**src/rtl/shift.sv**
```systemverilog
// Registered barrel shifter/rotator with carry in/out; the operation (LSL, LSR, ASR, ROR)
// is fixed at elaboration, and any unrecognised name passes the operand through unchanged.
module shift #(
  parameter  int    DATA_WIDTH = 32,
  parameter  string SHIFT_TYPE = "LSL",
  localparam int    AMT_W      = $clog2(DATA_WIDTH)
) (
  input  logic                  i_clk,
  input  logic                  i_rst_n,
  input  logic                  i_valid,
  input  logic [DATA_WIDTH-1:0] i_op,
  input  logic [AMT_W-1:0]      i_amount,
  input  logic                  i_carry,
  output logic                  o_valid,
  output logic [DATA_WIDTH-1:0] o_result,
  output logic                  o_carry
);

  if (DATA_WIDTH < 2 || (DATA_WIDTH & (DATA_WIDTH - 1)) != 0) begin : g_bad_width
    $error("shift: DATA_WIDTH must be a power of two and at least 2");
  end

  logic [DATA_WIDTH-1:0] shift_result;
  logic                  shift_carry;

  // The carry rides along as an extra bit, so amount 0 passes i_carry through for free
  // and the last bit shifted out lands in it for any non-zero amount.
  if (SHIFT_TYPE == "LSL") begin : g_lsl
    logic [DATA_WIDTH:0] stage [AMT_W+1];

    always_comb begin
      stage[0] = {i_carry, i_op};
      for (int k = 0; k < AMT_W; k++) begin
        stage[k+1] = i_amount[k] ? (stage[k] << (1 << k)) : stage[k];
      end
    end

    assign shift_result = stage[AMT_W][DATA_WIDTH-1:0];
    assign shift_carry  = stage[AMT_W][DATA_WIDTH];

  end else if (SHIFT_TYPE == "LSR") begin : g_lsr
    logic [DATA_WIDTH:0] stage [AMT_W+1];

    always_comb begin
      stage[0] = {i_op, i_carry};
      for (int k = 0; k < AMT_W; k++) begin
        stage[k+1] = i_amount[k] ? (stage[k] >> (1 << k)) : stage[k];
      end
    end

    assign shift_result = stage[AMT_W][DATA_WIDTH:1];
    assign shift_carry  = stage[AMT_W][0];

  end else if (SHIFT_TYPE == "ASR") begin : g_asr
    // Signed stages make >>> replicate the operand's sign bit, which is the vector MSB.
    logic signed [DATA_WIDTH:0] stage [AMT_W+1];

    always_comb begin
      stage[0] = {i_op, i_carry};
      for (int k = 0; k < AMT_W; k++) begin
        stage[k+1] = i_amount[k] ? (stage[k] >>> (1 << k)) : stage[k];
      end
    end

    assign shift_result = stage[AMT_W][DATA_WIDTH:1];
    assign shift_carry  = stage[AMT_W][0];

  end else if (SHIFT_TYPE == "ROR") begin : g_ror
    logic [DATA_WIDTH-1:0]   stage [AMT_W+1];
    logic [2*DATA_WIDTH-1:0] dbl;

    always_comb begin
      // NOTE: every variable an always_comb writes gets a value on every path first,
      // otherwise synthesis infers a latch to remember the old value.
      dbl      = '0;
      stage[0] = i_op;
      for (int k = 0; k < AMT_W; k++) begin
        dbl        = {stage[k], stage[k]} >> (1 << k);
        stage[k+1] = i_amount[k] ? dbl[DATA_WIDTH-1:0] : stage[k];
      end
    end

    assign shift_result = stage[AMT_W];
    assign shift_carry  = (i_amount != '0) ? stage[AMT_W][DATA_WIDTH-1] : i_carry;

  end else begin : g_pass
    logic amount_unused;

    assign amount_unused = ^i_amount;
    assign shift_result  = i_op;
    assign shift_carry   = i_carry;
  end

  logic                  valid_d,  valid_q;
  logic [DATA_WIDTH-1:0] result_d, result_q;
  logic                  carry_d,  carry_q;

  // Results hold while idle; only a qualified input updates them.
  always_comb begin
    valid_d  = i_valid;
    result_d = result_q;
    carry_d  = carry_q;
    if (i_valid) begin
      result_d = shift_result;
      carry_d  = shift_carry;
    end
  end

  // Reset release is expected to arrive synchronous to i_clk from the system reset
  // controller; assertion clears the outputs immediately and drops any in-flight result.
  always_ff @(posedge i_clk or negedge i_rst_n) begin
    if (!i_rst_n) begin
      // NOTE: sequential state uses non-blocking assignments so every flop samples
      // the pre-edge values regardless of statement order.
      valid_q  <= 1'b0;
      result_q <= '0;
      carry_q  <= 1'b0;
    end else begin
      valid_q  <= valid_d;
      result_q <= result_d;
      carry_q  <= carry_d;
    end
  end

  assign o_valid  = valid_q;
  assign o_result = result_q;
  assign o_carry  = carry_q;

endmodule

```
**config.mk**
```make
export PLATFORM = ihp-sg13g2
export DESIGN_NAME = shift
export DESIGN_NICKNAME = d
export VERILOG_FILES = /design/src/rtl/shift.sv
export SDC_FILE = /design/constraint.sdc
export NUM_CORES = 1
export LEC_CHECK = 0
export ABC_AREA = 1
export BUFFER_PORTS_ARGS = -buffer_cell sg13g2_buf_4
export CORE_MARGIN = 24
export CORE_UTILIZATION = 35
export DETAILED_ROUTE_END_ITERATION = 8
export PLACE_DENSITY = 0.65
export SLEW_MARGIN = 20
export SYNTH_ARGS = -nofsm -noshare
export SYNTH_HDL_FRONTEND = slang
export SYNTH_SLANG_ARGS = --single-unit
export TNS_END_PERCENT = 30
```
**constraint.sdc**
```tcl
create_clock -name i_clk -period 1 [get_ports i_clk]
set_input_delay 0.2 -clock i_clk [delete_from_list [all_inputs] [get_ports i_clk]]
set_output_delay 0.2 -clock i_clk [all_outputs]
set_load 0.02 [all_outputs]
```
### After elaboration in Yosys (flattened, before gate mapping)

Index checks and enable logic that the tools add are counted.

* register bits: 34
* ROM bits: 0
* bits of input ports: 41
* bits in writable memories: 0
* logic and storage cells: 8
* memories: 0
* bits in latches: 0
* output and inout port bits: 34

* multiplexer cells: 5
* shift-type cells: 0
* bitwise logic cells: 0
* $mul: 0
* divide/modulo/power cells: 0
* $add $sub $neg: 0
* magnitude comparators: 0
* reduce and logical (&&, ||, !) cells: 0
* equal/unequal tests: 0

Operators with widths (number)
* 2-to-1 mux 33 bit: 5

### Logic depth before layout (Yosys ltp)

Gate-level depths: netlist of run 1.

* depth in word-level cells: 5
* gate-level depth with buffers: 11
* mapped depth without buffers: 9

### Least setup slack after synthesis of run 1

OpenSTA, ideal clock, no wires.

* kind: input -> register
* start: input port i_amount[0]
* end: register result_q[22] (netlist: o_result[22])
* arrival: 0.793 ns
* required time: 0.882 ns
* library setup time: 0.118 ns
* buffers on the path: 2
* setup slack: 0.089 ns
* stages: 9
* cell sequence: buf_16 > buf_16 > o21ai_1 > nand3_1 > nand2_1 > nand2_2 > nor2_2 > a21oi_2 > nand2_2

* cells in the longest elaborated chain, start to end: 5

Ends and longest elaborated chain
* start, declared: line 12 `input logic [AMT_W-1:0] i_amount,`
* 2-to-1 mux 33 bit (5 in series): line 34 `stage[k+1] = i_amount[k] ? (stage[k] << (1 << k)) : stage[k];`
* end signal, assigned: line 120 `result_q <= result_d;`
* end, declared: line 95 `logic [DATA_WIDTH-1:0] result_d, result_q;`

Every way passes these cells.
A chain may end at the register's enable or synchronous reset.

### Worst setup path after layout of run 1

* start: input port i_amount[0]
* end: register result_q[16] (netlist: o_result[16])

Same word-level chain as after synthesis.

==> metrics.md, run 1 <==
| Metric | Value |
|---|---|
| Detail Route Antenna Nets | 0 |
| Delay-heaviest family, CP | simple AND/OR/NAND/NOR gates |
| Required time of the critical path | roughly 1.1 ns |
| PortBufs | 74 |
| Post-Syn Nets | 477 |
| Minimum period implied by the final worst setup slack | about 0.9 ns |
| Max Cap Viol | 0 |
| Critical Path AT | 0.98 ns |
| Routed length per instance | 25.0 um |
| Fillers | 960 |
| ANT cells | 0 |
| Mux share of post-synthesis cell area | 0% |
| Clock power share | 17.7% |
| CTS tree | built |
| Hold crit path type | in -> reg |
| Die Wd | 173 um |
| Synthesized instance count | ~440 |
| DP HPWL | roughly 13 mm |
| H-tree depth | 3 |
| Critical path type | in -> reg |
| Final Hold Vio Count | 0 |
| CP Buf/Inv Count | 3 |
| WL Metal4 | 456 um |
| VDD IR-drop max | 0.0208 V |
| Die Ht | approximately 170 um |
| Outcome | completed |
| Slew Viols, Final | 0 |
| Power Density | 531 nW/um2 |
| Routed vias/inst | around 6.1 |
| Core area | 15000 um2 |
| Clk Latency, worst-skew pair | 0.22 ns |
| Full die area | 29800 um2 |
| Post-place instance area | 6970 um2 |
| Tap Cells | 0 |
| Period Utilization, post-route | 88.3% |
| CP max stage delay | 0.15 ns |
| Combinational power share | between 20% and 30% |
| Area delta synth->final | 31.3% |
| Total Nets Final | 614 |
| Mapped Area | ~5400 um2 |
| First-pass GRT wire length | between 20 and 25 mm |
| Worst slew margin | 90.6% |
| Drt total wl | about 14 mm |
| Hold_buf cts | 0 |
| Max-fanout violation count | 0 |
| Routed via count | 3503 |
| Total number of yosys warnings | 1 |
| Clock-pin transition on the worst setup and hold timing paths | 0.04 ns |
| Syn Area/Cell | between 10 and 15 um2 |
| Clk buf depth | 2 |
| Unrepaired setup endpoints after global routing | false |
| Post-synthesis sequential area ratio | 30.6% |
| Pin count of the biggest net entering global routing | 9 |
| Switch Pwr | 947 uW |
| Least-Margin Pin Slew | 0.234 ns |
| Vias in the first global route | 3599 |
| Metal3 wire length | 6.22 mm |
| Clk sink count | 34 |
| Number of distinct library cells after synthesis | 20 |
| Metal2 wire length | about 7.8 mm |
| Largest family of logic cells by synthesized area | simple AND/OR/NAND/NOR gates |
| XOR/XNOR Fraction of Synth Area | 0% |
| Initial antenna violation count | 0 |
| Crit-path cells | buf_8 > buf_8 > buf_1 > nor3_2 > nand2_1 > nor2_1 > a22oi_1 > nand2_1 |
| Setup crit start kind | input port |
| Clk_skew | 0 ns |
| Ports | 75 |
| Row Count | 32 |
| Post-synthesis simple-gate area fraction | between 50% and 60% |
| DRT iter0 DRCs | just over 200 |
| Initial Util | 36.2% |
| CP max FO | 8 |
| GRT overflow | 0 |
| Final cell utilization of the core | between 40% and 50% |
| DR pass1 iterations | 4 |
| Leakage | around 530 nW |
| Seq pwr share | 54.2% |
| Setup violators final | 0 |
| Critical path endpoint category | register |
| Synth Register Bits | 34 |
| Max Clk Rate | 1130 MHz |
| Root buffer cell | buf_4 |
| Finished Cell Area | 7150 um2 |
| Placer Congestion | approximately 0.51 |
| GRT Total Usage | 6.71% |
| Post-synthesis compound-gate area fraction | 4.90% |
| DR DRC count | 0 |
| Share of layout cells above drive strength 1 | 24.8% |
| Int Pwr | approximately 2.9 mW |
| Switching share of power | 24.9% |
| TritonCTS Buffers | 9 |
| CP max-delay cell | nor3_2 |
[flip-flops by register name (all words and copies together), names as in the netlist]
register	cells
o_valid	1
o_result	32
o_carry	1
[power by group through the flow]
stage	combinational (mW)	sequential, mW	clock [mW]
final	1.07	2.06	0.672
after global routing	1.17	2.07	0.742
after CTS	1.07	2.06	0.683
after detailed placement	1.07	2.08	0
after global placement	1.05	2.08	0
after floorplan	0.498	2.14	0
[worst reg2reg max path: stages (launching register included)]
cell and delay [ns]:
dfrbpq_1 0.20, a22oi_1 0.10, nand2_1 0.09
[stage by stage]
stage / hold WS (ns) / worst slack [ns] / power (mW) / TNS (ns) / cells
after floorplan: 0.232 / 0.0891 / 2.64 / 0 / 436
after global placement: 0.286 / -0.126 / 3.13 / -2.74 / 561
after detailed placement: 0.286 / -0.156 / 3.15 / -3.27 / 561
after CTS: 0.141 / 0.0787 / 3.81 / 0 / 576
after global routing: 0.135 / 0.0460 / 3.99 / 0 / 577
final: 0.143 / 0.117 / 3.80 / 0 / 577
[repair_timing]
action / CTS / global route
resized for setup: 0 / 1
endpoints found under the setup margin: 0 / 1
setup buffers: 0 / 1
[synth_stat cells (all sizes together)]
library cell | number | share of area [%]
dfrbpq | 34 | 31
a21oi | 4 | 0.87
nor2 | 7 | 1.0
nand3 | 210 | 35
nor3 | 1 | 0.30
inv | 22 | 3.0
o21ai | 17 | 2.8
a22oi | 6 | 1.2
nand2 | 101 | 15
buf | 34 | 10
[layout by cell type, fill, tap and decap left out, drive strengths merged]
cell type	n
buf	169
a22oi	6
a21oi	4
nor2	7
inv	28
nand2	101
nand3	210
dfrbpq	34
o21ai	17
nor3	1
[path summary, 6_finish.rpt]
kind                                 to    startpoint  depth (start not counted)  slack (ns)
hold reg to reg             o_result[9]   o_result[9]                          2        0.29
setup reg to reg           o_result[16]  o_result[16]                          2        0.48
setup / recovery           o_result[16]   i_amount[0]                          8        0.12
min in group asynchronous   o_result[3]       i_rst_n                          1        0.19
hold / removal             o_result[10]       i_valid                          2        0.14
max in group asynchronous  o_result[15]       i_rst_n                          2        0.51
[logic make-up (layout without fill, tap and decap cells)]
family          Yosys count  count (layout)
compound gates           27              27
buf+inv                  56             197
flops                    34              34
simple gates            319             319
[layer usage]
layer | vias to the layer above | global-route usage, % | share of wire [%]
Metal4 | 0 | 0.0919 | 3.2
Metal2 | 1593 | 16.9 | 54
Metal1 | 1816 | - | -
Metal5 | - | 0 | 0
Metal3 | 94 | 10.6 | 43
[area by class of cell]
class / count / area, um2 / area share, %
flip-flops and latches: 34 / 1670 / 23.3
inverters: 22 / 163 / 2.28
multi-input cells: 346 / 3040 / 42.6
clock buffers: 9 / 131 / 1.83
clock inverters: 6 / 32.7 / 0.457
repair buffers: 160 / 2110 / 29.5
Power figures use the tool's default switching activity.
==> run 2: changes to the inputs <==
--- a/config.mk
+++ b/config.mk
@@ -10,6 +10,7 @@
 export CORE_MARGIN = 24
 export CORE_UTILIZATION = 35
 export DETAILED_ROUTE_END_ITERATION = 8
+export GPL_TIMING_DRIVEN = 1
 export PLACE_DENSITY = 0.65
 export SLEW_MARGIN = 20
 export SYNTH_ARGS = -nofsm -noshare
==> constraint.sdc (replaced) <==
create_clock -name i_clk -period 1 [get_ports i_clk]
set_input_delay 0.1 -clock i_clk [delete_from_list [all_inputs] [get_ports i_clk]]
set_output_delay 0.1 -clock i_clk [all_outputs]
set_load 0.02 [all_outputs]
==> metrics.md, run 2 (synthesis results as in run 1) <==
| Metric | Value |
|---|---|
| Power Density | 540 nW/um2 (+1.6%) |
| DR DRC count | 0 (unchanged) |
| Setup violators final | 0 (unchanged) |
| Full die area | 29800 um2 (unchanged) |
| Total Nets Final | 611 (-0.49%) |
| H-tree depth | 3 (unchanged) |
| PortBufs | 74 (unchanged) |
| Core area | 15000 um2 (unchanged) |
| Delay-heaviest family, CP | simple AND/OR/NAND/NOR gates |
| Non-Filler Instances | 574 (-0.52%) |
| Slew Viols, Final | 0 (unchanged) |
| Setup ws final | 0.0744 ns (-0.0424 ns) |
| Most frequent cells in the layout | nand3_1, buf_4, nand2_1, buf_1, dfrbpq_1 |
| Worst slew margin | 88.3% (-2.3 points) |
| Ports | 75 (unchanged) |
| Leakage | 544 nW (+2.1%) |
| Row Count | 32 (unchanged) |
| Die Ht | 173 um (unchanged) |
| R2R Setup Slk | 0.51 ns (+0.03 ns) |
| CP max stage delay | 0.16 ns (about the same) |
| Clk buf depth | 2 (unchanged) |
| Placer Congestion | 0.523 (+1.7%) |
| Placed Cells incl. Taps | 559 (-0.36%) |
| Max Cap Viol | 0 (unchanged) |
| Final cell utilization of the core | 46.5% (-1.1 points) |
| Minimum period implied by the final worst setup slack | 0.926 ns (+0.0424 ns) |
| Clock-pin transition on the worst setup and hold timing paths | 0.04 ns (about the same) |
| Vias in the first global route | 3521 (-2.2%) |
| CP max-delay cell | nand3_1 |
| DR pass1 iterations | 4 (unchanged) |
| Clk sink count | 34 (unchanged) |
| Period Utilization, post-route | 92.6% (+4.2 points) |
| CP Buf/Inv Count | 4 (+1) |
| Critical path endpoint category | register |
| TritonCTS Buffers | 9 (unchanged) |
| First-pass GRT wire length | 22.6 mm (-1.6%) |
| Pre-CTS WS | -0.142 ns (+0.0142 ns) |
| DP HPWL | 12.5 mm (about the same) |
| Hold Worst Slack | 0.0935 ns (-0.0491 ns) |
| Critical Path AT | 1.02 ns (+0.04 ns) |
| Initial antenna violation count | 0 (unchanged) |
| Pin count of the biggest net entering global routing | 9 (unchanged) |
| Clk Latency, worst-skew pair | 0.22 ns (about the same) |
| GRT Total Usage | 6.58% (-0.13 points) |
| CTS tree | built |
| Post-CTS resize count | 0 (unchanged) |
| Least-Margin Pin Slew | 0.293 ns (+0.0589 ns) |
| VDD IR-drop max | 0.0206 V (-1.4%) |
| Outcome | completed |
| Tap Cells | 0 (unchanged) |
| Routed vias/inst | 6.04 (-0.51%) |
| Drt total wl | 14.3 mm (-0.99%) |
| Final Hold Vio Count | 0 (unchanged) |
| Unrepaired setup endpoints after global routing | false |
| Die Wd | 173 um (unchanged) |
| Root buffer cell | buf_4 |
| Area delta synth->final | 28.3% |
| Most common cell on crit path | nand3_1 |
| DRT iter0 DRCs | 146 (-29%) |
| Routed length per instance | 24.9 um (-0.47%) |
| Setup crit start kind | input port |
| Initial Util | 36.2% (unchanged) |
| Required time of the critical path | 1.10 ns (about the same) |
| Crit-path cells | buf_4 > inv_8 > buf_8 > buf_1 > nand3_1 > nand3_1 > nand3_1 > nand3_1 > nand3_1 |
| Detail Route Antenna Nets | 0 (unchanged) |
| Fillers | 952 (-0.83%) |
| Max-fanout violation count | 0 (unchanged) |
| Total power | 3.77 mW (-0.70%) |
| ANT cells | 0 (unchanged) |
| Routed via count | 3467 (-1.0%) |
| Hold crit path type | in -> async |
| Hold_buf cts | 0 (unchanged) |
| GRT overflow | 0 (unchanged) |
| Clk_skew | 0 ns (unchanged) |
| Post-CTS setup buffers | 0 (unchanged) |
| Critical path type | in -> reg |
| Max reg flops | 32 (unchanged) |
| Commonest non-fill, non-tap cell in the layout | nand3_1 |
| Share of layout cells above drive strength 1 | 23.3% (-1.4 points) |
| CP max FO | 8 (unchanged) |
| Max Clk Rate | 1080 MHz (-4.6%) |
==> run 2: cell types whose count changed in the layout (fill, tap and decap cells not counted), sizes merged <==
cell	previous run	this run
buf	169	166
==> run 2: where the power goes <==
part	switching (mW)	internal, mW
Sequential	0.0579	2.00
Combinational	0.558	0.471
Clock	0.334	0.348
Total	0.950	2.82
==> run 2: routing by layer <==
metal,GRT usage (%),part of all wire (%),wire (um)
Metal5,0,0,0
Metal4,0,2.9,413
Metal3,10.2,43,6200
Metal2,16.8,54,7680
==> run 2: cell type report <==
type | instances | area (um2) | area share (%)
clock buffer | 9 | 131 | 1.87
sequential | 34 | 1670 | 23.8
clock inverter | 6 | 32.7 | 0.468
timing repair buffer | 157 | 1950 | 27.9
inverter | 22 | 163 | 2.34
multi-input combinational | 346 | 3040 | 43.6
==> run 2: path summary, 6_finish.rpt <==
check | from | end | cells past startpoint
max | i_amount[1] | o_result[31] | 9
min | i_rst_n | o_valid | 1
max reg2reg | o_result[18] | o_result[18] | 2
min reg2reg | o_result[7] | o_result[7] | 2
max in group asynchronous | i_rst_n | o_result[5] | 2
min in group i_clk | i_valid | o_valid | 2
==> run 2: through the flow <==
step                      setup TNS [ns]  area, um2
after floorplan                        0       5440
final                                  0       6990
after global placement            -0.176       6810
after CTS                              0       6990
after detailed placement           -2.40       6820
after global routing                   0       6990
==> run 3: changes to the inputs <==
--- a/config.mk
+++ b/config.mk
@@ -6,12 +6,12 @@
 export NUM_CORES = 1
 export LEC_CHECK = 0
 export ABC_AREA = 1
-export BUFFER_PORTS_ARGS = -buffer_cell sg13g2_buf_4
 export CORE_MARGIN = 24
 export CORE_UTILIZATION = 35
 export DETAILED_ROUTE_END_ITERATION = 8
+export DONT_BUFFER_PORTS = 1
 export GPL_TIMING_DRIVEN = 1
-export PLACE_DENSITY = 0.65
+export PLACE_DENSITY = 0.59
 export SLEW_MARGIN = 20
 export SYNTH_ARGS = -nofsm -noshare
 export SYNTH_HDL_FRONTEND = slang
==> metrics.md, run 3 (synthesis results as in run 1) <==
| Metric | Value |
|---|---|
| Die Wd | 173 um (unchanged) |
| GRT overflow | 0 (unchanged) |
| Total Nets Final | 498 (-18%) |
| Setup ws final | 0.121 ns (+0.0468 ns) |
| PortBufs | 0 (-100%) |
| Period Utilization, post-route | 87.9% (-4.7 points) |
| CP Buf/Inv Count | 3 (-1) |
| Max Clk Rate | 1140 MHz (+5.3%) |
| Initial Util | 36.2% (unchanged) |
| Outcome | completed |
| Power Density | 622 nW/um2 (+15%) |
| Final Hold Vio Count | 0 (unchanged) |
| Minimum period implied by the final worst setup slack | 0.879 ns (-0.0468 ns) |
| Non-Filler Instances | 461 (-20%) |
| Clk sink count | 34 (unchanged) |
| Total power | 3.40 mW (-9.8%) |
| Row Count | 32 (unchanged) |
| Routed length per instance | 30.5 um (+23%) |
| Share of layout cells above drive strength 1 | 10.6% (-13 points) |
| CP max FO | 8 (unchanged) |
| Full die area | 29800 um2 (unchanged) |
| Unrepaired setup endpoints after global routing | false |
| TritonCTS Buffers | 9 (unchanged) |
| Placed Cells incl. Taps | 436 (-22%) |
| ANT cells | 0 (unchanged) |
| DRT iter0 DRCs | 195 (+34%) |
| Worst slew margin | 86.7% (-1.6 points) |
| Root buffer cell | buf_4 |
| Finished Cell Area | 5470 um2 (-22%) |
| DP HPWL | 11.6 mm (-7.6%) |
| Post-CTS resize count | 0 (unchanged) |
| Core area | 15000 um2 (unchanged) |
| Delay-heaviest family, CP | buffers and inverters |
| Clk buf depth | 2 (unchanged) |
| Max reg flops | 32 (unchanged) |
| Hold crit path type | in -> reg |
| Critical path endpoint category | asynchronous set/reset pin |
| CP max-delay cell | dlygate4sd3_1 |
| Initial antenna violation count | 0 (unchanged) |
| Setup TNS | 0 ns (unchanged) |
| Routed vias/inst | 6.69 (+11%) |
| CTS tree | built |
| H-tree depth | 3 (unchanged) |
| CP max stage delay | 0.37 ns (+0.21 ns) |
| Required time of the critical path | 1.04 ns (-0.06 ns) |
| GRT Total Usage | 6.47% (-0.11 points) |
| Clock-pin transition on the worst setup and hold timing paths | 0.04 ns (about the same) |
| DR DRC count | 0 (unchanged) |
| First-pass GRT wire length | 21.2 mm (-6.0%) |
| Area delta synth->final | 0.533% |
| Ports | 75 (unchanged) |
| Pin count of the biggest net entering global routing | 36 (+27) |
| Commonest non-fill, non-tap cell in the layout | nand3_1 |
| Critical path type | in -> async |
| Most common cell on crit path | buf_1 |
| Critical Path AT | 0.92 ns (-0.10 ns) |
| DR pass1 iterations | 4 (unchanged) |
| Most frequent cells in the layout | nand3_1, nand2_1, dfrbpq_1, buf_1, inv_1 |
| Die Ht | 173 um (unchanged) |
| Pre-CTS WS | -0.00827 ns (+0.134 ns) |
| Crit-path cells | dlygate4sd3_1 > buf_1 > buf_1 |
| Leakage | 609 nW (+12%) |
| Post-place instance area | 5210 um2 (-24%) |
| Setup crit start kind | input port |
| Max-fanout violation count | 0 (unchanged) |
| Placer Congestion | 0.495 (-5.3%) |
| Clk_skew | 0 ns (unchanged) |
| Clk Latency, worst-skew pair | 0.22 ns (about the same) |
| Routed via count | 3082 (-11%) |
| Drt total wl | 14.1 mm (-1.5%) |
| VDD IR-drop max | 0.00904 V (-56%) |
| Max Cap Viol | 0 (unchanged) |
| Detail Route Antenna Nets | 0 (unchanged) |
| Setup violators final | 0 (unchanged) |
| Slew Viols, Final | 0 (unchanged) |
| Vias in the first global route | 3084 (-12%) |
| Least-Margin Pin Slew | 0.334 ns (+0.0407 ns) |
| Tap Cells | 0 (unchanged) |
## run 3: cell types whose count changed in the layout (fill, tap and decap cells not counted), sizes merged
cell and change:
buf -116, dlygate4sd3 +3
## run 3: layout make-up
cell class | count | area (um2)
Clock buffer | 9 | 131
Timing Repair Buffer | 44 | 435
Inverter | 22 | 163
Sequential cell | 34 | 1670
Fill cell | 1042 | 9570
Clock inverter | 6 | 32.7
Multi-Input combinational cell | 346 | 3040
## run 3: metal layers
metal   routed length, um  track usage (%)  vias up  part of all wire, %
Metal1                  -                -     1587                    -
Metal2               7540             16.4     1440                   54
Metal3               6160             10.1       55                   44
Metal4                380           0.0766        0                  2.7
Metal5                  0                0        -                    0
## run 3: per-stage QoR
stage	utilization [%]	hold slack [ns]
2_1_floorplan	-	0.132
3_3_place_gp	34.6	0.139
3_5_place_dp	34.6	0.138
4_1_cts	36.1	0.0340
5_1_grt	36.4	0.0340
6_report	36.4	0.0288
## run 3: where the power goes
group	total (mW)	internal, mW	switching (mW)
Combinational	0.569	0.219	0.350
Clock	0.675	0.347	0.327
Sequential	2.16	2.00	0.155
Total	3.40	2.57	0.832
## run 3: what timing repair did
action                    4_1_cts  5_1_grt
setup buffers                   0        0
hold endpoints to repair       30        0
hold buffers                    3        0
## run 3: final timing paths
| path | depth (start not counted) | from | slack, ns | to |
|---|---|---|---|---|
| worst max-delay path | 3 | i_rst_n | 0.12 | o_result[24] |
| worst min-delay path | 3 | i_amount[3] | 0.03 | o_result[4] |
| worst max register to register | 2 | o_result[30] | 0.46 | o_result[30] |
| worst min register to register | 2 | o_result[14] | 0.36 | o_result[14] |
| max in group i_clk | 5 | i_valid | 0.23 | o_result[10] |
| min in group asynchronous | 2 | i_rst_n | 0.58 | o_result[19] |
## run 3: worst min-delay path, cell delays in order
cell	delay, ns
a21oi_2	0.03
nand2_1	0.04
o21ai_1	0.04
